Note: the PDK is modified. The flow below ran on ASAP7 with modified .lib files, in which the cells' delays, pin capacitances and power were randomly rescaled. The results are therefore not those of the original ASAP7. The other PDK files (.lef, .gds, wire RC) are unchanged.

==> src/rtl/fir_pkg.sv <==
// fir_pkg: shared definitions for the FIR coefficient loader.
//   - CFG_ADDR    : register-bus address of the FIR control word.
//   - field offsets of the 21-bit control word
//     {bypass, pcm_out_shift[3:0], tap_len[7:0], down_sample[7:0]}.
//   - state_e     : loader FSM states.
//   - clamp_words : limits a requested word count to the supported maximum.
//   - bypass_word : control word with the bypass bit forced on.
package fir_pkg;

  localparam logic [7:0] CFG_ADDR   = 8'hff;
  localparam int         CFG_W      = 21;
  localparam int         BYPASS_BIT = 20;
  localparam int         SHIFT_MSB  = 19;
  localparam int         SHIFT_LSB  = 16;
  localparam int         TAP_MSB    = 15;
  localparam int         TAP_LSB    = 8;
  localparam int         DS_MSB     = 7;
  localparam int         DS_LSB     = 0;

  typedef enum logic [2:0] {
    ST_IDLE,
    ST_BYP_WR,
    ST_COEF_WR,
    ST_RD_BACK,
    ST_CHECK,
    ST_CFG_WR,
    ST_FAIL
  } state_e;

  function automatic logic [7:0] clamp_words(input logic [7:0] n, input int unsigned max_w);
    logic [31:0] max_v;
    max_v = 32'(max_w);
    if ({24'd0, n} > max_v) return max_v[7:0];
    return n;
  endfunction

  // Same tap/shift/decimation settings as the requested word, bypass on.
  function automatic logic [31:0] bypass_word(input logic [CFG_W-1:0] cfg);
    return {11'd0, 1'b1, cfg[SHIFT_MSB:SHIFT_LSB], cfg[TAP_MSB:TAP_LSB], cfg[DS_MSB:DS_LSB]};
  endfunction

endpackage

==> src/rtl/reg_bus_master.sv <==
// reg_bus_master: single-outstanding transaction engine for the strobe/ready
// register bus.
//   clk_2, rst_n          : clock, asynchronous active-low reset
//   req_i/req_wr_i        : request from the FSM (write when req_wr_i=1)
//   req_addr_i/req_wdata_i: address and write data of the request
//   accept_o              : request taken this cycle (strobe rises next cycle)
//   ack_o                 : transaction completes this cycle (reg_ready seen)
//   busy_o                : a strobe is currently held
//   rdata_o               : read data, valid while ack_o is high
//   reg_*                 : register-bus pins
// A new request may be accepted in the same cycle the previous one is
// acknowledged, so back-to-back transactions take two cycles each.
module reg_bus_master (
  input  logic        clk_2,
  input  logic        rst_n,
  input  logic        req_i,
  input  logic        req_wr_i,
  input  logic [7:0]  req_addr_i,
  input  logic [31:0] req_wdata_i,
  output logic        accept_o,
  output logic        ack_o,
  output logic        busy_o,
  output logic [31:0] rdata_o,
  output logic [7:0]  reg_addr_o,
  output logic        reg_wr_o,
  output logic        reg_rd_o,
  output logic [31:0] reg_writedata_o,
  input  logic [31:0] reg_readdata_i,
  input  logic        reg_ready_i
);

  logic        wr_q;
  logic        rd_q;
  logic [7:0]  addr_q;
  logic [31:0] wdata_q;

  assign busy_o   = wr_q | rd_q;
  assign ack_o    = busy_o & reg_ready_i;
  assign accept_o = req_i & (~busy_o | ack_o);
  assign rdata_o  = reg_readdata_i;

  assign reg_wr_o        = wr_q;
  assign reg_rd_o        = rd_q;
  assign reg_addr_o      = addr_q;
  assign reg_writedata_o = wdata_q;

  always_ff @(posedge clk_2 or negedge rst_n) begin
    if (!rst_n) begin
      wr_q    <= 1'b0;
      rd_q    <= 1'b0;
      addr_q  <= 8'd0;
      wdata_q <= 32'd0;
    end else if (accept_o) begin
      // wr and rd are mutually exclusive by construction.
      wr_q    <= req_wr_i;
      rd_q    <= ~req_wr_i;
      addr_q  <= req_addr_i;
      wdata_q <= req_wdata_i;
    end else if (ack_o) begin
      wr_q <= 1'b0;
      rd_q <= 1'b0;
    end
  end

endmodule

==> src/rtl/fir_coef_loader.sv <==
// fir_coef_loader: loads a coefficient set into the FIR parameter RAMs over
// the register bus with bypass forced on, reads it back, and commits the
// requested control word only if the read-back checksum matches.
//   clk_2, rst_n              : clock, asynchronous active-low reset
//   start, n_words, cfg_word  : load request (sampled when accepted in IDLE)
//   coef_valid/ready/data     : coefficient stream
//   reg_addr/wr/rd/writedata  : register-bus master outputs
//   reg_readdata, reg_ready   : register-bus slave responses
//   busy, done, err           : status (done is a one-cycle pulse, err sticky)
module fir_coef_loader
  import fir_pkg::*;
#(
  parameter int MAX_WORDS = 255
) (
  input  logic             clk_2,
  input  logic             rst_n,
  input  logic             start,
  input  logic [7:0]       n_words,
  input  logic [CFG_W-1:0] cfg_word,
  input  logic             coef_valid,
  output logic             coef_ready,
  input  logic [31:0]      coef_data,
  output logic [7:0]       reg_addr,
  output logic             reg_wr,
  output logic             reg_rd,
  output logic [31:0]      reg_writedata,
  input  logic [31:0]      reg_readdata,
  input  logic             reg_ready,
  output logic             busy,
  output logic             done,
  output logic             err
);

  state_e           state_q, state_d;
  logic [7:0]       n_q, n_d;
  logic [CFG_W-1:0] cfg_q, cfg_d;
  logic [7:0]       idx_q, idx_d;      // address of the next transaction to issue
  logic [7:0]       cnt_q, cnt_d;      // read-backs completed
  logic             rd_all_q, rd_all_d;
  logic [31:0]      wr_sum_q, wr_sum_d;
  logic [31:0]      rd_sum_q, rd_sum_d;
  logic             err_q, err_d;
  logic             done_q, done_d;

  logic             req;
  logic             req_wr;
  logic [7:0]       req_addr;
  logic [31:0]      req_wdata;
  logic             mst_accept;
  logic             mst_ack;
  logic             mst_busy;
  logic [31:0]      mst_rdata;
  logic [7:0]       last_idx;
  logic             coef_ready_c;

  assign last_idx   = n_q - 8'd1;
  assign coef_ready = coef_ready_c;
  assign busy       = (state_q != ST_IDLE);
  assign done       = done_q;
  assign err        = err_q;

  reg_bus_master u_bus (
    .clk_2           (clk_2),
    .rst_n           (rst_n),
    .req_i           (req),
    .req_wr_i        (req_wr),
    .req_addr_i      (req_addr),
    .req_wdata_i     (req_wdata),
    .accept_o        (mst_accept),
    .ack_o           (mst_ack),
    .busy_o          (mst_busy),
    .rdata_o         (mst_rdata),
    .reg_addr_o      (reg_addr),
    .reg_wr_o        (reg_wr),
    .reg_rd_o        (reg_rd),
    .reg_writedata_o (reg_writedata),
    .reg_readdata_i  (reg_readdata),
    .reg_ready_i     (reg_ready)
  );

  always_comb begin
    state_d      = state_q;
    n_d          = n_q;
    cfg_d        = cfg_q;
    idx_d        = idx_q;
    cnt_d        = cnt_q;
    rd_all_d     = rd_all_q;
    wr_sum_d     = wr_sum_q;
    rd_sum_d     = rd_sum_q;
    err_d        = err_q;
    done_d       = 1'b0;
    req          = 1'b0;
    req_wr       = 1'b0;
    req_addr     = CFG_ADDR;
    req_wdata    = 32'd0;
    coef_ready_c = 1'b0;

    unique case (state_q)
      ST_IDLE: begin
        // The done cycle already shows IDLE; a start coinciding with it is dropped.
        if (start && !done_q) begin
          state_d  = ST_BYP_WR;
          n_d      = clamp_words(n_words, MAX_WORDS);
          cfg_d    = cfg_word;
          idx_d    = 8'd0;
          cnt_d    = 8'd0;
          rd_all_d = 1'b0;
          wr_sum_d = 32'd0;
          rd_sum_d = 32'd0;
          err_d    = 1'b0;
        end
      end

      ST_BYP_WR: begin
        req       = ~mst_busy;
        req_wr    = 1'b1;
        req_wdata = bypass_word(cfg_q);
        if (mst_ack) state_d = (n_q == 8'd0) ? ST_CFG_WR : ST_COEF_WR;
      end

      ST_COEF_WR: begin
        // One word in flight at a time: a word is taken only when the bus is
        // idle, and that acceptance is itself the bus request.
        coef_ready_c = ~mst_busy;
        req          = coef_valid & ~mst_busy;
        req_wr       = 1'b1;
        req_addr     = idx_q;
        req_wdata    = coef_data;
        if (mst_accept) wr_sum_d = wr_sum_q + coef_data;
        if (mst_ack) begin
          if (idx_q == last_idx) begin
            idx_d   = 8'd0;
            state_d = ST_RD_BACK;
          end else begin
            idx_d = idx_q + 8'd1;
          end
        end
      end

      ST_RD_BACK: begin
        // Reads are issued back-to-back; issue and completion are tracked apart.
        req      = ~rd_all_q;
        req_addr = idx_q;
        if (mst_accept) begin
          if (idx_q == last_idx) rd_all_d = 1'b1;
          else                   idx_d    = idx_q + 8'd1;
        end
        if (mst_ack) begin
          rd_sum_d = rd_sum_q + mst_rdata;
          if (cnt_q == last_idx) state_d = ST_CHECK;
          else                   cnt_d   = cnt_q + 8'd1;
        end
      end

      ST_CHECK: begin
        // The commit write is launched from here so the check costs one cycle.
        if (wr_sum_q == rd_sum_q) begin
          req       = 1'b1;
          req_wr    = 1'b1;
          req_wdata = {11'd0, cfg_q};
          if (mst_accept) state_d = ST_CFG_WR;
        end else begin
          state_d = ST_FAIL;
          err_d   = 1'b1;
        end
      end

      ST_CFG_WR: begin
        req       = ~mst_busy;
        req_wr    = 1'b1;
        req_wdata = {11'd0, cfg_q};
        if (mst_ack) begin
          state_d = ST_IDLE;
          done_d  = 1'b1;
        end
      end

      ST_FAIL: begin
        // Bypass stays set in the FIR: the control word is left as written.
        state_d = ST_IDLE;
      end

      default: state_d = ST_IDLE;
    endcase
  end

  always_ff @(posedge clk_2 or negedge rst_n) begin
    if (!rst_n) begin
      state_q  <= ST_IDLE;
      n_q      <= 8'd0;
      cfg_q    <= '0;
      idx_q    <= 8'd0;
      cnt_q    <= 8'd0;
      rd_all_q <= 1'b0;
      wr_sum_q <= 32'd0;
      rd_sum_q <= 32'd0;
      err_q    <= 1'b0;
      done_q   <= 1'b0;
    end else begin
      state_q  <= state_d;
      n_q      <= n_d;
      cfg_q    <= cfg_d;
      idx_q    <= idx_d;
      cnt_q    <= cnt_d;
      rd_all_q <= rd_all_d;
      wr_sum_q <= wr_sum_d;
      rd_sum_q <= rd_sum_d;
      err_q    <= err_d;
      done_q   <= done_d;
    end
  end

endmodule

==> config.mk <==
export PLATFORM = asap7
export DESIGN_NAME = fir_coef_loader
export DESIGN_NICKNAME = d
export VERILOG_FILES = /design/src/rtl/fir_pkg.sv /design/src/rtl/reg_bus_master.sv /design/src/rtl/fir_coef_loader.sv
export SDC_FILE = /design/constraint.sdc
export NUM_CORES = 1
export LEC_CHECK = 0
export BC_NLDM_LIB_FILES = /design/modified/asap7sc7p5t_AO_RVT_FF_nldm_211120.lib /design/modified/asap7sc7p5t_INVBUF_RVT_FF_nldm_220122.lib /design/modified/asap7sc7p5t_OA_RVT_FF_nldm_211120.lib /design/modified/asap7sc7p5t_SIMPLE_RVT_FF_nldm_211120.lib /design/modified/asap7sc7p5t_SEQ_RVT_FF_nldm_220123.lib
export BUFFER_PORTS_ARGS = -buffer_cell BUFx2_ASAP7_75t_R
export CAP_MARGIN = 20
export CORE_ASPECT_RATIO = 1.75
export CORE_UTILIZATION = 40
export CORNER = BC
export DETAILED_ROUTE_END_ITERATION = 8
export MAX_ROUTING_LAYER = M5
export PLACE_DENSITY_LB_ADDON = 0.3
export SETUP_SLACK_MARGIN = 5.0
export SLEW_MARGIN = 20
export SYNTH_ARGS = -nofsm -noshare
export SYNTH_HDL_FRONTEND = slang
export SYNTH_SLANG_ARGS = --single-unit
==> constraint.sdc <==
# times in ps, capacitances in fF
create_clock -name clk_2 -period 275 [get_ports clk_2]
set_input_delay 0 -clock clk_2 [delete_from_list [all_inputs] [get_ports clk_2]]
set_output_delay 0 -clock clk_2 [all_outputs]
set_load 0.5 [all_outputs]
==> asap7_excerpts/config.mk <==
# Excerpt of asap7/config.mk
# The design's config.mk overrides what is set with ?=.
export DONT_USE_CELLS          = *x1p*_ASAP7* *xp*_ASAP7*
export DONT_USE_CELLS          += SDF* ICG*
export MIN_ROUTING_LAYER       ?= M2
export MIN_CLK_ROUTING_LAYER   ?= M4
export MAX_ROUTING_LAYER       ?= M7
==> asap7_excerpts/tech.lef <==
# Excerpt of asap7/lef/asap7_tech_1x_201209.lef
LAYER M2
  TYPE ROUTING ;
  DIRECTION HORIZONTAL ;
  WIDTH 0.018 ;
  PITCH 0.045 0.036 ;
END M2
LAYER M3
  TYPE ROUTING ;
  DIRECTION VERTICAL ;
  PITCH 0.036 ;
  WIDTH 0.018 ;
END M3
LAYER M4
  TYPE ROUTING ;
  DIRECTION HORIZONTAL ;
  PITCH 0.048 ;
  WIDTH 0.024 ;
END M4
LAYER M5
  TYPE ROUTING ;
  DIRECTION VERTICAL ;
  PITCH 0.048 ;
  WIDTH 0.024 ;
END M5
LAYER M6
  TYPE ROUTING ;
  DIRECTION HORIZONTAL ;
  PITCH 0.064 ;
  WIDTH 0.032 ;
END M6
LAYER M7
  TYPE ROUTING ;
  DIRECTION VERTICAL ;
  PITCH 0.064 ;
  WIDTH 0.032 ;
  TYPE ROUTING ;
  DIRECTION VERTICAL ;
END M7
# Excerpt of asap7/lef/asap7sc7p5t_28_R_1x_220121a.lef
SITE asap7sc7p5t
  CLASS CORE ;
  SIZE 0.054 BY 0.270 ;
END asap7sc7p5t
==> asap7_excerpts/setRC.tcl <==
# Excerpt of asap7/setRC.tcl
# Resistance in kohm and capacitance in fF, per um of wire. Final timing uses extracted values instead.
set_layer_rc -layer M2 -resistance 4.62311E-02 -capacitance 1.84542E-01
set_layer_rc -layer M3 -resistance 3.63251E-02 -capacitance 1.53955E-01
set_layer_rc -layer M4 -resistance 2.03083E-02 -capacitance 1.89434E-01
set_layer_rc -layer M5 -resistance 1.93005E-02 -capacitance 1.71593E-01
set_layer_rc -layer M6 -resistance 1.18619E-02 -capacitance 1.76146E-01
set_layer_rc -layer M7 -resistance 1.25311E-02 -capacitance 1.47030E-01
set_wire_rc -signal -resistance 3.23151E-02 -capacitance 1.73323E-01
set_wire_rc -clock -resistance 5.13971E-02 -capacitance 1.44549E-01
==> asap7_excerpts/modified/cells.lib <==
/* Modified .lib (not the original ASAP7 values) */
/* An excerpt, not the whole library; the values are the modified ones that the flow read. It holds,
   for a selection of cell families, the type with the most instances after synthesis (run 1). Some
   cells of the worst setup path after synthesis (run 1) are included. Delay tables are given for
   some arcs of that path, cut to the rows and columns near its slews and loads. Where several
   tables fit an arc's edges, the slowest sets its delay; tables that set no delay on this path are
   left out. Further tables are examples, with their first few index points only. Units and nominal
   conditions, the same in each file, are given once. Other cells, attributes and tables are
   omitted. */
/* /design/modified/asap7sc7p5t_AO_RVT_FF_nldm_211120.lib (modified) */
library (asap7sc7p5t_AO_RVT_FF_nldm_211120) {
  delay_model : table_lookup;
  capacitive_load_unit (1,ff);
  leakage_power_unit : "1pW";
  time_unit : "1ps";
  voltage_unit : "1V";
  nom_voltage : 0.77;
  lu_table_template (delay_template_7x7_x1) {
    variable_1 : input_net_transition;
    variable_2 : total_output_net_capacitance;
  }
  power_lut_template (power_template_7x7_x1) {
    variable_1 : input_transition_time;
    variable_2 : total_output_net_capacitance;
  }
  cell (AO21x1_ASAP7_75t_R) {
    area : 0.08748;
    leakage_power () {
      value : 100.879;
    }
    pin (Y) {
      direction : output;
      function : "(A1 * A2) + (B)";
      timing () {
        related_pin : "A2";
        timing_sense : positive_unate;
        timing_type : combinational;
        cell_fall (delay_template_7x7_x1) {
          index_1 ("10, 20, 40");
          index_2 ("1.44, 2.88");
          values ( \
            "17.3982, 21.2357", \
            "20.0772, 23.9474", \
            "23.8943, 27.8036" \
          );
        }
      }
      internal_power () {
        related_pin : "B";
        when : "(!A1 * !A2)";
        rise_power (power_template_7x7_x1) {
          index_1 ("5, 10");
          index_2 ("0.72, 1.44");
          values ( \
            "0.173143, 0.181288", \
            "0.164829, 0.171532" \
          );
        }
      }
    }
    pin (A1) {
      direction : input;
      capacitance : 0.675809;
    }
    pin (A2) {
      direction : input;
      capacitance : 0.691249;
    }
    pin (B) {
      direction : input;
      capacitance : 0.691565;
    }
  }
}
/* /design/modified/asap7sc7p5t_INVBUF_RVT_FF_nldm_220122.lib (modified) */
library (asap7sc7p5t_INVBUF_RVT_FF_nldm_211120) {
  lu_table_template (delay_template_7x7_x1) {
    variable_1 : input_net_transition;
    variable_2 : total_output_net_capacitance;
  }
  cell (BUFx2_ASAP7_75t_R) {
    area : 0.0729;
    leakage_power () {
      value : 98.2858;
    }
    pin (Y) {
      direction : output;
      function : "A";
      timing () {
        related_pin : "A";
        timing_sense : positive_unate;
        timing_type : combinational;
        cell_rise (delay_template_7x7_x1) {
          index_1 ("5, 10");
          index_2 ("1.44, 2.88, 5.76");
          values ( \
            "12.5763, 14.8429, 18.862", \
            "14.0875, 16.3483, 20.3698" \
          );
        }
      }
    }
    pin (A) {
      direction : input;
      capacitance : 0.582812;
    }
  }
  cell (INVx1_ASAP7_75t_R) {
    area : 0.04374;
    leakage_power () {
      value : 51.2074;
    }
    pin (Y) {
      direction : output;
      function : "!A";
      timing () {
        related_pin : "A";
        timing_sense : negative_unate;
        timing_type : combinational;
        cell_fall (delay_template_7x7_x1) {
          index_1 ("20, 40, 80");
          index_2 ("0.72, 1.44, 2.88");
          values ( \
            "6.47402, 8.83937, 12.4922", \
            "8.13539, 11.3245, 16.264", \
            "10.0973, 14.3767, 20.8983" \
          );
        }
      }
    }
    pin (A) {
      direction : input;
      capacitance : 0.690553;
    }
  }
}
/* /design/modified/asap7sc7p5t_OA_RVT_FF_nldm_211120.lib (modified) */
library (asap7sc7p5t_OA_RVT_FF_nldm_211120) {
  lu_table_template (delay_template_7x7_x1) {
    variable_1 : input_net_transition;
    variable_2 : total_output_net_capacitance;
  }
  cell (OA21x2_ASAP7_75t_R) {
    area : 0.10206;
    leakage_power () {
      value : 254.545;
    }
    pin (Y) {
      direction : output;
      function : "(A1 * B) + (A2 * B)";
      timing () {
        related_pin : "A1";
        timing_sense : positive_unate;
        timing_type : combinational;
        cell_rise (delay_template_7x7_x1) {
          index_1 ("5, 10, 20");
          index_2 ("1.44, 2.88, 5.76");
          values ( \
            "12.3085, 14.3, 17.7112", \
            "13.4586, 15.4506, 18.8592", \
            "15.6636, 17.6351, 21.0368" \
          );
        }
      }
    }
    pin (A1) {
      direction : input;
      capacitance : 0.878067;
    }
    pin (A2) {
      direction : input;
      capacitance : 0.920856;
    }
    pin (B) {
      direction : input;
      capacitance : 0.903576;
    }
  }
}
/* /design/modified/asap7sc7p5t_SIMPLE_RVT_FF_nldm_211120.lib (modified) */
library (asap7sc7p5t_SIMPLE_RVT_FF_nldm_250407) {
  lu_table_template (delay_template_7x7) {
    variable_1 : input_net_transition;
    variable_2 : total_output_net_capacitance;
  }
  power_lut_template (power_template_7x7) {
    variable_1 : input_transition_time;
    variable_2 : total_output_net_capacitance;
  }
  cell (AND2x2_ASAP7_75t_R) {
    area : 0.08748;
    cell_leakage_power : 172.726;
    leakage_power () {
      value : 172.726;
    }
    pin (Y) {
      direction : output;
      function : "(A * B)";
      timing () {
        related_pin : "A";
        timing_sense : positive_unate;
        timing_type : combinational;
        cell_fall (delay_template_7x7) {
          index_1 ("10, 20, 40");
          index_2 ("1.44, 2.88, 5.76");
          values ( \
            "14.511, 16.4966, 19.8756", \
            "17.4378, 19.4243, 22.807", \
            "22.0718, 24.146, 27.6023" \
          );
        }
      }
    }
    pin (A) {
      direction : input;
      capacitance : 0.780427;
    }
    pin (B) {
      direction : input;
      capacitance : 0.796275;
    }
  }
  cell (FAx1_ASAP7_75t_R) {
    area : 0.20412;
    pin (CON) {
      direction : output;
      function : "(!A * !B) + (!A * !CI) + (!B * !CI)";
      timing () {
        related_pin : "CI";
        timing_sense : negative_unate;
        timing_type : combinational;
        when : "(!A * B)";
        cell_rise (delay_template_7x7) {
          index_1 ("5, 10, 20");
          index_2 ("1.44, 2.88");
          values ( \
            "13.8856, 19.9426", \
            "15.046, 21.1465", \
            "17.4974, 23.6042" \
          );
        }
      }
    }
    pin (SN) {
      direction : output;
      function : "(A * B * !CI) + (A * !B * CI) + (!A * B * CI) + (!A * !B * !CI)";
    }
    pin (A) {
      direction : input;
      capacitance : 2.32934;
    }
    pin (B) {
      direction : input;
      capacitance : 2.55586;
    }
    pin (CI) {
      direction : input;
      capacitance : 1.88247;
    }
  }
  cell (MAJx2_ASAP7_75t_R) {
    area : 0.13122;
    cell_leakage_power : 278.004;
    leakage_power () {
      value : 278.004;
    }
    pin (Y) {
      direction : output;
      function : "(A * B) + (A * C) + (B * C)";
    }
    pin (A) {
      direction : input;
      capacitance : 0.752501;
    }
    pin (B) {
      direction : input;
      capacitance : 1.4258;
    }
    pin (C) {
      direction : input;
      capacitance : 1.22785;
    }
  }
  cell (NAND2x1_ASAP7_75t_R) {
    area : 0.08748;
    cell_leakage_power : 147.506;
    leakage_power () {
      value : 147.506;
    }
    pin (Y) {
      direction : output;
      function : "(!A) + (!B)";
      timing () {
        related_pin : "A";
        timing_sense : negative_unate;
        timing_type : combinational;
        cell_rise (delay_template_7x7) {
          index_1 ("5, 10");
          index_2 ("0.72, 1.44, 2.88");
          values ( \
            "6.51415, 8.19605, 11.4654", \
            "7.89094, 9.58289, 12.8745" \
          );
        }
      }
    }
    pin (A) {
      direction : input;
      capacitance : 1.21925;
    }
    pin (B) {
      direction : input;
      capacitance : 1.22102;
    }
  }
  cell (NOR2x1_ASAP7_75t_R) {
    area : 0.08748;
    cell_leakage_power : 49.084;
    leakage_power () {
      value : 49.084;
    }
    pin (Y) {
      direction : output;
      function : "(!A * !B)";
      timing () {
        related_pin : "A";
        timing_sense : negative_unate;
        timing_type : combinational;
        cell_rise (delay_template_7x7) {
          index_1 ("5, 10, 20");
          index_2 ("0.72, 1.44");
          values ( \
            "3.91273, 5.00209", \
            "4.61554, 5.73967", \
            "5.52098, 6.86126" \
          );
        }
      }
    }
    pin (A) {
      direction : input;
      capacitance : 1.48164;
    }
    pin (B) {
      direction : input;
      capacitance : 1.5017;
    }
  }
  cell (OR3x1_ASAP7_75t_R) {
    area : 0.08748;
    cell_leakage_power : 82.2716;
    leakage_power () {
      value : 82.2716;
    }
    pin (Y) {
      direction : output;
      function : "(A) + (B) + (C)";
      timing () {
        related_pin : "A";
        timing_sense : positive_unate;
        timing_type : combinational;
        cell_rise (delay_template_7x7) {
          index_1 ("5, 10");
          index_2 ("0.72, 1.44");
          values ( \
            "9.68596, 11.7041", \
            "11.0504, 13.0711" \
          );
        }
      }
    }
    pin (A) {
      direction : input;
      capacitance : 0.673306;
    }
    pin (B) {
      direction : input;
      capacitance : 0.631583;
    }
    pin (C) {
      direction : input;
      capacitance : 0.665656;
    }
  }
  cell (TIEHIx1_ASAP7_75t_R) {
    area : 0.04374;
    cell_leakage_power : 1.80753;
    leakage_power () {
      value : 1.80753;
    }
    pin (H) {
      direction : output;
      function : "1";
    }
  }
  cell (XNOR2x2_ASAP7_75t_R) {
    area : 0.16038;
    cell_leakage_power : 234.635;
    leakage_power () {
      value : 234.635;
    }
    pin (Y) {
      direction : output;
      function : "(A * B) + (!A * !B)";
      timing () {
        related_pin : "A";
        timing_sense : non_unate;
        timing_type : combinational;
        cell_rise (delay_template_7x7) {
          index_1 ("5, 10, 20");
          index_2 ("1.44, 2.88");
          values ( \
            "11.1971, 12.4215", \
            "11.821, 13.0483", \
            "12.913, 14.1387" \
          );
        }
      }
      internal_power () {
        related_pin : "B";
        rise_power (power_template_7x7) {
          index_1 ("5, 10");
          index_2 ("1.44, 2.88, 5.76");
          values ( \
            "1.88345, 1.91318, 1.9384", \
            "1.86546, 1.8934, 1.92017" \
          );
        }
      }
    }
    pin (A) {
      direction : input;
      capacitance : 1.17964;
    }
    pin (B) {
      direction : input;
      capacitance : 1.10563;
    }
  }
}
/* /design/modified/asap7sc7p5t_SEQ_RVT_FF_nldm_220123.lib (modified) */
library (asap7sc7p5t_SEQ_RVT_FF_nldm_220123) {
  lu_table_template (delay_template_7x7) {
    variable_1 : input_net_transition;
    variable_2 : total_output_net_capacitance;
  }
  power_lut_template (passive_power_template_7x1) {
    variable_1 : input_transition_time;
  }
  cell (DFFASRHQNx1_ASAP7_75t_R) {
    area : 0.37908;
    leakage_power () {
      value : 318.421;
    }
    pin (QN) {
      direction : output;
      function : "IQN";
      timing () {
        related_pin : "CLK";
        timing_sense : non_unate;
        timing_type : rising_edge;
        cell_rise (delay_template_7x7) {
          index_1 ("5, 10");
          index_2 ("1.44, 2.88");
          values ( \
            "36.0235, 41.2118", \
            "37.3809, 42.5717" \
          );
        }
      }
    }
    pin (CLK) {
      direction : input;
      capacitance : 0.72957;
      internal_power () {
        when : "(!D * !RESETN * !SETN * !QN)";
        rise_power (passive_power_template_7x1) {
          index_1 ("5, 10, 20");
          values ( \
            "0.498405, 0.491193, 0.484208" \
          );
        }
      }
    }
    pin (D) {
      direction : input;
      capacitance : 0.903972;
    }
    pin (RESETN) {
      direction : input;
      capacitance : 1.16422;
    }
    pin (SETN) {
      direction : input;
      capacitance : 1.68847;
    }
    ff (IQN,IQNN) {
      clear : "!SETN";
      clocked_on : "CLK";
      next_state : "!D";
      preset : "!RESETN";
    }
  }
}
Results with the modified .lib:
* The excerpt's cells in the synthesized netlist (run 1) *
cells by type
  cell type                      number  area of all instances (µm²)
  INVx1                          203     8.879
  DFFASRHQNx1                    157     59.516
  AO21x1                         137     11.985
  XNOR2x2                        135     21.651
  AND2x2                         135     11.810
  BUFx2                          95      6.926
  OA21x2                         78      7.961
  NAND2x1                        68      5.949
  MAJx2                          36      4.724
  OR3x1                          36      3.149
  NOR2x1                         34      2.974
  FAx1                           2       0.408
  TIEHIx1                        1       0.044
  types not in the excerpt (35)  529     63.700
  all cells                      1646    209.675

* Cell delays on the worst setup path before layout (run 1) *
Ideal clock, no wire load.

launch
  path kind = register to register
  clock arrival at the launching flip-flop = 0.0 ps

arc by arc
  cell type    timing arc  edges         input slew (ps)  load (fF)  arc delay (ps)
  DFFASRHQNx1  CLK to QN   rise to rise  0.0              2.77       39.5
  INVx1        A to Y      rise to fall  23.8             2.06       11.0
  AND2x2       A to Y      fall to fall  13.5             1.88       16.2
  FAx1         CI to CON   fall to rise  7.4              1.80       15.9
  INVx1        A to Y      rise to fall  28.8             1.23       9.1
  MAJx2        C to Y      fall to fall  11.1             1.23       16.6
  MAJx2        C to Y      fall to fall  6.6              3.66       18.9
  AO22x1       B1 to Y     fall to fall  11.5             3.52       28.3
  AO21x1       A1 to Y     fall to fall  21.7             1.25       21.0
  AO221x1      B2 to Y     fall to fall  10.1             2.78       27.9
  AO21x1       A2 to Y     fall to fall  19.0             1.62       20.3
  AO221x1      B1 to Y     fall to fall  11.8             0.69       21.0
  AO21x1       B to Y      fall to fall  8.9              0.90       16.7

at the end point
  arrival time = 262.3 ps
  data required time = 269.9 ps
  slack = 7.6 ps

Results with the modified .lib:
==> flow_summary.json, run 1 <==
{
  "overflow": 0,
  "slew_headroom": 0.368,
  "max-vdd-ir-drop_uv": 12200,
  "rows": 111,
  "critical_path_class": "register to register",
  "postPlaceCellArea_um2": 233,
  "period_share": 0.981,
  "leakage_nw": 253,
  "r2r_setup_slack_ps": 5,
  "cts_max_level": 4,
  "synth.avg_cell_area_um2": 0.127,
  "synthArstFlopShare": 1.00,
  "die_w_um": 19.3,
  "grtUsageTotal": 0.149,
  "hold-worst-slack_ps": 3.13,
  "p_comb_frac": 0.630,
  "cpMaxStageDelayCell": "DFFASRHQNx1",
  "cpPeakStageDelay_ps": 49,
  "clock_latency_ps": 65,
  "grt_util_m2": 0.236,
  "die-area_um2": 623,
  "finalInstanceArea_um2": 271,
  "cts_sinks": 157,
  "synth_cells": 1646,
  "synth_area_leaders": "DFFASRHQNx1 (28%), XNOR2x2 (10%), AO21x1 (5.7%), AND2x2 (5.6%), AND3x1 (4.3%)",
  "drtPass1Iterations": 4,
  "endpoint_kind": "register",
  "fillers": 2689,
  "drc_errors": 0,
  "coreArea_um2": 518,
  "r2r_end": "rd_sum_q[27]",
  "report.final.slew_viol_count": 0,
  "ff_latch_area_um2": 59.5,
  "io_pins": 144,
  "busiest_layer": "M3",
  "powerDensity_nw_per_um2": 40100,
  "grtUsagem3": 0.271,
  "wl_per_cell_um": 2.32,
  "crit_chain": "INVx2 -> OR2x2 -> AO211x2 -> AOI211x1 -> BUFx3 -> OA31x2 -> OR4x1 -> NAND3x1 -> AND4x1 -> OR3x1",
  "grt_max_degree": 36,
  "multi_input_comb_area_um2": 133,
  "seqPwrFrac": 0.211,
  "place.gp.congestion": 0.671,
  "crit_buf_inv": 2,
  "drtIter0Drc": 429,
  "worstHoldPathType": "input port to register",
  "run_status": "finished, final reports clean",
  "internal_power_mw": 7.01,
  "clk_pin_slew_worst_paths_ps": 15,
  "power_mw": 10.8,
  "synth_warnings": 1,
  "cp.arrival_ps": 316,
  "synth_area_um2": 210,
  "antennaDiodeCount": 0,
  "drt_wl_total_mm": 5.91,
  "tightest_slew_ps": 202,
  "synthFlopType": "DFFASRHQNx1",
  "grtUsagem4": 0.0178,
  "setup_viol": 0,
  "vias": 18153,
  "hold_depth": 7,
  "hold_viol": 0,
  "rsz0062_at_grt": "true",
  "layout_setup_ws_ps": 5.09,
  "crit_start": "rd_sum_q[2]",
  "clk_path_buf_depth": 2,
  "pre_cts_ws_ps": 6.50,
  "crit_family": "simple AND/OR/NAND/NOR gates",
  "ys_seq_elements": 157,
  "r2r_cells": 10,
  "synth_top_cell_by_area": "DFFASRHQNx1",
  "fp.dieH_um": 32.3,
  "min_period_ps": 270,
  "min_to": "wr_sum_q[26]",
  "vias_per_cell": 7.14,
  "max_freq_ghz": 3.70,
  "ys_seq_area_frac": 0.284,
  "tns_ps": 0,
  "numPortBuffers": 143,
  "hold_start": "coef_data[26]",
  "dp.cells": 2143,
  "start_util": 0.405,
  "fin_util": 0.522,
  "drive_gt1_frac": 0.497,
  "root_buffer": "BUFx8",
  "grt_first_pass_wirelength_mm": 8.89,
  "reg2reg_from": "rd_sum_q[2]",
  "yosys.cell_types.count": 48,
  "synth_most_common_cell": "INVx1",
  "grt_pass1_vias": 16722,
  "critPathMaxFanout": 5,
  "sw_frac_of_total": 0.353,
  "syn_to_final_growth_pct": 29.0,
  "start_kind": "register",
  "nets": 2409,
  "fin_skew_ps": 9.46,
  "max_cap_viol_count": 0,
  "p_clk_frac": 0.159,
  "cts_tree": "done",
  "switchingPower_mw": 3.83,
  "final_cells": 2544,
  "yosysTopAreaCellShare": 0.284,
  "synth_common_cells": "INVx1 (203), DFFASRHQNx1 (157), AO21x1 (137)",
  "dp_hpwl_mm": 4.35,
  "antenna_left": 0,
  "cp_data_required_time_ps": 321,
  "numCtsBuffers": 17
}
[power by group through the flow]
| stage | combinational (mW) | sequential [mW] | clock [mW] |
|---|---|---|---|
| after floorplan | 5.45 | 2.18 | 0 |
| after global placement | 6.14 | 2.31 | 0 |
| after detailed placement | 6.17 | 2.31 | 0 |
| after CTS | 6.70 | 2.29 | 1.73 |
| after global routing | 7.01 | 2.31 | 1.76 |
| final | 6.83 | 2.29 | 1.72 |
[routing by layer]
layer  up-vias  wire length, um
M1        6892                -
M2       10174             1960
M3         999             3310
M4          88              519
M5           0              116
M6           0                0
M7           -                0
[how the worst max path moves through the flow]
| stage | end | slack [ps] | cells after the start |
|---|---|---|---|
| after floorplan | wr_sum_q[30] | 8 | 12 |
| after global placement | rd_sum_q[26] | 11 | 12 |
| after global routing | rd_sum_q[28] | 2 | 13 |
| after CTS | rd_sum_q[24] | 5 | 13 |
| after detailed placement | wr_sum_q[30] | 6 | 12 |
| final | rd_sum_q[27] | 5 | 10 |
[state kept, by name, indices dropped and copies added (netlist names)]
| name | count |
|---|---|
| cfg_q | 21 |
| wr_sum_q | 32 |
| u_bus.reg_addr_o | 8 |
| cnt_q | 8 |
| u_bus.reg_wr_o | 1 |
| rd_sum_q | 32 |
| idx_q | 8 |
| n_q | 8 |
| state_q | 3 |
| done | 1 |
| err | 1 |
| u_bus.reg_writedata_o | 32 |
| rd_all_q | 1 |
| u_bus.reg_rd_o | 1 |
[cells by family after synthesis]
kind of cell             count (synthesis)  synth area share
AO/OA/AOI/OAI                          505             0.283
AND/OR/NAND/NOR                        486             0.215
buffers and inverters                  311            0.0804
flip-flops                             157             0.284
XOR/XNOR                               148             0.113
adder cells (fa/ha/maj)                 38            0.0245
other                                    1          0.000209
[what timing repair did]
| action | in CTS | in global routing |
|---|---|---|
| endpoints found under the setup margin | 5 | 17 |
| pin swaps | 5 | 10 |
| cloned | 0 | 0 |
| gates resized for setup | 2 | 9 |
| endpoints found under the hold margin | 166 | 0 |
| hold buffers | 354 | 0 |
| setup buffers | 2 | 13 |
[layout make-up]
| class | instances | area share |
|---|---|---|
| flip-flops and latches | 157 | 0.220 |
| multi-input cells | 1177 | 0.493 |
| tie cells | 157 | 0.0254 |
| inverters | 207 | 0.0340 |
| clock buffers | 18 | 0.0212 |
| repair buffers | 592 | 0.168 |
| well taps | 222 | 0.0239 |
| clock inverters | 14 | 0.0143 |
[layout by cell type, fill, tap and decap left out, types with 12 or more instances in the layout]
cell           n
INVx1        200
BUFx16f       16
OR4x1         15
NOR2x1        34
AO22x1        17
XOR2x2        13
XNOR2x2      135
DFFASRHQNx1  157
OA211x2       55
OAI21x1       66
BUFx3         79
AND2x2       135
BUFx6f        15
AND3x1       103
OA21x2        78
AOI211x1      12
AOI21x1       37
AO221x1       38
NAND2x1       67
TIEHIx1      157
OR3x1         36
BUFx2        496
NAND3x1       12
AND4x1        29
MAJx2         36
AO32x1        16
AO21x1       135
OR2x2         30
[tightest hold or removal path, cell delays in order]
cell and delay (ps):
BUFx2 10, BUFx2 11, BUFx2 15, BUFx2 17
XNOR2x2 11, OAI21x1 5, OA21x2 9
No activity file was read; power rests on OpenSTA's default activity.
==> inputs of run 2 (changes only) <==
Settings changed: ABC_CLOCK_PERIOD_IN_PS set to 275, CTS_BUF_LIST set to BUFx4_ASAP7_75t_R BUFx8_ASAP7_75t_R BUFx16f_ASAP7_75t_R, GPL_TIMING_DRIVEN set to 0.
Results with the modified .lib:
==> run 2 against run 1 <==
Compared with the run above: the flow now finishes with violations (negative setup slack); hold slack worse by 2.0 ps; clock skew is 1.6 ps lower; sequential share of layout area is 0.10 points higher; sequential power is 4% lower; non-clock buffer count is 7 lower; flip-flop and latch count stayed put; global-route usage is 0.18 points higher; worst setup slack worse by 6.0 ps; critical path type unchanged; largest cell class unchanged.
==> flow_summary.json, run 2 (synthesized netlist as in run 1, its figures left out) <==
{
  "cp.arrival_ps": 330,
  "syn_to_final_growth_pct": 28.4,
  "grt_pass1_vias": 16766,
  "run_status": "complete, but fails checks",
  "layout_setup_ws_ps": -0.891,
  "setup_viol": 1,
  "slew_headroom": 0.499,
  "wl_per_cell_um": 2.36,
  "root_buffer": "BUFx8",
  "most-common-layout-cells": "BUFx2 (529), INVx1 (200), DFFASRHQNx1 (157), TIEHIx1 (157), XNOR2x2 (135)",
  "max_cap_viol_count": 0,
  "max_freq_ghz": 3.62,
  "critical_path_class": "register to register",
  "coreArea_um2": 518,
  "cpMaxStageDelayCell": "DFFASRHQNx1",
  "drtIter0Drc": 378,
  "fp.dieH_um": 32.3,
  "grt_util_m2": 0.231,
  "leakage_nw": 251,
  "power_mw": 10.7,
  "dp_hpwl_mm": 4.51,
  "period_share": 1.00,
  "numCtsBuffers": 17,
  "grtUsagem4": 0.0201,
  "place.gp.congestion": 0.703,
  "cp_data_required_time_ps": 330,
  "violations": "negative setup slack",
  "critPathMaxFanout": 4,
  "grt_first_pass_wirelength_mm": 8.96,
  "crit_family": "compound AO/OA/AOI/OAI gates",
  "clock_latency_ps": 64,
  "max-vdd-ir-drop_uv": 13400,
  "cts_max_level": 4,
  "tightest_slew_ps": 160,
  "clk_pin_slew_worst_paths_ps": 20,
  "grtUsageTotal": 0.150,
  "final_cells": 2536,
  "endpoint_kind": "register",
  "clk_path_buf_depth": 2,
  "drc_errors": 0,
  "vias_per_cell": 7.22,
  "die_w_um": 19.3,
  "grt_max_degree": 57,
  "vias": 18299,
  "numPortBuffers": 118,
  "start_kind": "register",
  "cpPeakStageDelay_ps": 41,
  "min_period_ps": 276,
  "cts_sinks": 157,
  "report.final.slew_viol_count": 0,
  "busiest_layer": "M3",
  "io_pins": 144,
  "powerDensity_nw_per_um2": 39600,
  "drtPass1Iterations": 4,
  "fin_skew_ps": 7.89,
  "antenna_left": 0,
  "grtUsagem3": 0.275,
  "drive_gt1_frac": 0.496,
  "start_util": 0.405,
  "nets": 2402,
  "crit_chain": "INVx2 -> AND2x4 -> FAx1 -> INVx1 -> MAJx2 -> MAJx2 -> AO22x2 -> AO21x2 -> AO221x2 -> AO21x1 -> AO221x1 -> AO21x1",
  "rsz0062_at_grt": "true",
  "dp.cells": 2145,
  "die-area_um2": 623,
  "drt_wl_total_mm": 5.97,
  "crit_buf_inv": 2,
  "rows": 111,
  "worstHoldPathType": "input port to register",
  "hold_viol": 0,
  "antennaDiodeCount": 0,
  "cts_tree": "done",
  "overflow": 0,
  "final_common_cell": "BUFx2"
}
-- run 2: routing by layer --
| metal | wire (um) | up-vias |
|---|---|---|
| M2 | 1910 | 10247 |
| M3 | 3360 | 1052 |
| M6 | 0 | 0 |
| M1 | - | 6876 |
| M7 | 0 | - |
| M5 | 163 | 0 |
| M4 | 550 | 124 |
-- run 2: path summary, 6_finish.rpt --
kind	slack, ps	end	startpoint	depth (start not counted)
worst max register to register	-0.9	wr_sum_q[30]	wr_sum_q[0]	12
worst min-delay path	1	u_bus.reg_writedata_o[10]	coef_data[10]	5
worst max-delay path	-0.9	wr_sum_q[30]	wr_sum_q[0]	12
min in group asynchronous	5	rd_sum_q[20]	rst_n	6
max in group asynchronous	117	cfg_q[11]	rst_n	8
worst min register to register	36	u_bus.reg_writedata_o[23]	u_bus.reg_writedata_o[23]	1
-- run 2: metrics by stage --
stage | TNS (ps) | worst slack [ps] | hold WS [ps] | instance area, um^2 | utilization
CTS | -0.852 | -0.852 | 0.0410 | 267 | 0.515
global placement | -2716 | -41.6 | 11.3 | 232 | 0.447
finish | -0.891 | -0.891 | 1.11 | 269 | 0.520
detailed placement | -74.9 | -24.3 | 3.98 | 233 | 0.449
global route | -6.39 | -5.50 | 0.156 | 269 | 0.520
floorplan | 0 | 7.59 | -15.0 | 216 | -
-- run 2: tightest hold or removal path: cells and delay by family --
family	cells	cell delay, ps
buf+inv	3	48
compound gates	2	29
-- run 2: timing repair --
item / CTS / global route
endpoints found under the setup margin: 45 / 50
setup buffers: 7 / 24
pin swaps: 5 / 21
gates resized for setup: 10 / 19
hold buffers: 329 / 0
hold endpoints to repair: 232 / 0
-- run 2: area by class of cell --
type	count	area, um^2
Tie cell	157	6.87
Timing Repair Buffer	481	36.5
Buffer	104	7.93
Multi-Input combinational cell	1177	134
Tap cell	222	6.47
Fill cell	2669	249
Clock inverter	12	3.21
Inverter	207	9.19
Sequential cell	157	59.5
Clock buffer	19	5.95
-- run 2: where the power goes --
part	switching [mW]	internal, mW
Clock	0.584	1.07
Sequential	0.313	1.89
Combinational	2.89	3.91
==> inputs of run 3 (changes only) <==
Settings changed: SKIP_LAST_GASP set to 1.
Results with the modified .lib:
==> run 3 against run 2 <==
Compared with the run above: the run still ends with negative setup slack unresolved; clock power is essentially flat; cell count shrank 0.16%; hold slack lost 0.47 ps; register-to-register slack is essentially flat; critical path type unchanged; largest cell class unchanged; global-route usage is the same; maximum frequency grew 0.21%; sequential power is essentially flat; clock skew shrank 0.31 ps; utilization shrank 0.10 points; combinational power is essentially flat; cell area shrank 0.20%; flip-flop and latch count is the same.
==> flow_summary.json, run 3 (synthesized netlist as in run 1, its figures left out) <==
{
  "run_status": "complete, but fails checks",
  "violations": "negative setup slack",
  "sw_frac_of_total": 0.356,
  "antenna_left": 0,
  "dp.cells": 2145,
  "fp.dieH_um": 32.3,
  "cts_max_level": 4,
  "clk_path_buf_depth": 2,
  "wl_per_cell_um": 2.36,
  "die-area_um2": 623,
  "antennaDiodeCount": 0,
  "max_freq_ghz": 3.63,
  "drtIter0Drc": 394,
  "start_kind": "register",
  "fin_util": 0.519,
  "finalInstanceArea_um2": 269,
  "most-common-layout-cells": "BUFx2 (530), INVx1 (200), DFFASRHQNx1 (157), TIEHIx1 (157), XNOR2x2 (135)",
  "max_cap_viol_count": 0,
  "p_clk_frac": 0.156,
  "clock_latency_ps": 63,
  "grt_first_pass_wirelength_mm": 8.96,
  "min_to": "wr_sum_q[18]",
  "slew_headroom": 0.484,
  "r2r_end": "wr_sum_q[30]",
  "clk_pin_slew_worst_paths_ps": 16,
  "crit_buf_inv": 2,
  "tns_ps": -0.313,
  "critical_path_class": "register to register",
  "cts_sinks": 157,
  "root_buffer": "BUFx8",
  "max-vdd-ir-drop_uv": 13400,
  "nets": 2398,
  "place.gp.congestion": 0.703,
  "leakage_nw": 250,
  "numCtsBuffers": 17,
  "setup_viol": 1,
  "vias_per_cell": 7.19,
  "cpMaxStageDelayCell": "DFFASRHQNx1",
  "start_util": 0.405,
  "r2r_cells": 12,
  "rsz0062_at_grt": "true",
  "cp_data_required_time_ps": 330,
  "crit_chain": "INVx2 -> AND2x2 -> FAx1 -> INVx1 -> MAJx2 -> MAJx2 -> AO22x2 -> AO21x2 -> AO221x2 -> AO21x1 -> AO221x1 -> AO21x1",
  "endpoint_kind": "register",
  "die_w_um": 19.3,
  "vias": 18208,
  "final_cells": 2532,
  "grt_max_degree": 57,
  "final_common_cell": "BUFx2",
  "syn_to_final_growth_pct": 28.2,
  "drive_gt1_frac": 0.495,
  "drt_wl_total_mm": 5.97,
  "report.final.slew_viol_count": 0,
  "p_comb_frac": 0.637,
  "coreArea_um2": 518,
  "period_share": 1.00,
  "layout_setup_ws_ps": -0.313,
  "rows": 111,
  "powerDensity_nw_per_um2": 39500,
  "hold-worst-slack_ps": 0.637,
  "grtUsageTotal": 0.150,
  "min_period_ps": 275,
  "cts_tree": "done",
  "io_pins": 144,
  "cpPeakStageDelay_ps": 41,
  "hold_depth": 6,
  "internal_power_mw": 6.85,
  "dp_hpwl_mm": 4.51,
  "worstHoldPathType": "input port to register",
  "cp.arrival_ps": 330,
  "reg2reg_from": "wr_sum_q[0]",
  "r2r_setup_slack_ps": -0.3,
  "hold_start": "coef_data[18]",
  "drc_errors": 0,
  "postPlaceCellArea_um2": 233,
  "numPortBuffers": 118,
  "critPathMaxFanout": 4,
  "grt_pass1_vias": 16767,
  "crit_family": "compound AO/OA/AOI/OAI gates",
  "overflow": 0,
  "drtPass1Iterations": 5,
  "fin_skew_ps": 7.58,
  "hold_viol": 0,
  "switchingPower_mw": 3.78,
  "tightest_slew_ps": 165,
  "seqPwrFrac": 0.208
}
run 3: changes by cell type in the layout (fill, tap and decap cells not counted):
cell and delta:
AND2x2 +1, BUFx2 +1, AND2x4 -1, BUFx6f -2
BUFx3 -3
run 3: repair_timing:
| item | CTS | global route |
|---|---|---|
| hold endpoints to repair | 232 | 0 |
| hold buffers | 329 | 0 |
| pin swaps | 3 | 14 |
| setup buffers | 7 | 20 |
| gates resized for setup | 10 | 16 |
| setup endpoints to repair | 45 | 50 |
run 3: cell type report:
type	instances	area, um^2
multi-input combinational	1177	134
clock inverter	12	3.21
clock buffer	19	5.95
inverter	207	9.19
fill	2668	249
timing repair buffer	477	36.0
tap	222	6.47
tie	157	6.87
sequential	157	59.5
buffer	104	7.93
run 3: power groups by stage:
| stage | combinational [mW] | sequential [mW] | clock, mW |
|---|---|---|---|
| finish | 6.77 | 2.21 | 1.66 |
| global placement | 6.10 | 2.25 | 0 |
| floorplan | 5.45 | 2.18 | 0 |
| detailed placement | 6.15 | 2.24 | 0 |
| CTS | 6.60 | 2.21 | 1.66 |
| global route | 6.93 | 2.22 | 1.69 |
run 3: worst max-delay path by stage:
stage / from / endpoint / slack, ps / cells past startpoint
finish: wr_sum_q[0] / wr_sum_q[30] / -0.3 / 12
global route: wr_sum_q[0] / wr_sum_q[30] / -5 / 12
CTS: wr_sum_q[0] / wr_sum_q[30] / -2 / 12
floorplan: wr_sum_q[0] / wr_sum_q[30] / 8 / 12
detailed placement: wr_sum_q[0] / wr_sum_q[30] / -24 / 12
global placement: rst_n / u_bus.reg_writedata_o[3] / -42 / 1
run 3: layer usage:
metal  GRT usage  vias to the layer above  routed length (um)
M7             -                        -                   0
M6             -                        0                   0
M5        0.0268                        0                 161
M4        0.0201                      118                 535
M3         0.275                     1034                3360
M2         0.231                    10188                1910
M1             -                     6868                   -
run 3: metrics by stage:
| step | total power, mW | setup slack [ps] |
|---|---|---|
| 2_1_floorplan | 7.63 | 7.59 |
| 3_3_place_gp | 8.35 | -41.6 |
| 3_5_place_dp | 8.39 | -24.3 |
| 4_1_cts | 10.5 | -2.16 |
| 5_1_grt | 10.8 | -5.32 |
| 6_report | 10.6 | -0.313 |
run 3: worst reg2reg max path: stages, from the launching register on:
cell	delay, ps
DFFASRHQNx1	41
INVx2	8
AND2x2	16
FAx1	17
INVx1	10
MAJx2	17
MAJx2	19
AO22x2	26
AO21x2	23
AO221x2	32
AO21x1	22
AO221x1	22
AO21x1	17
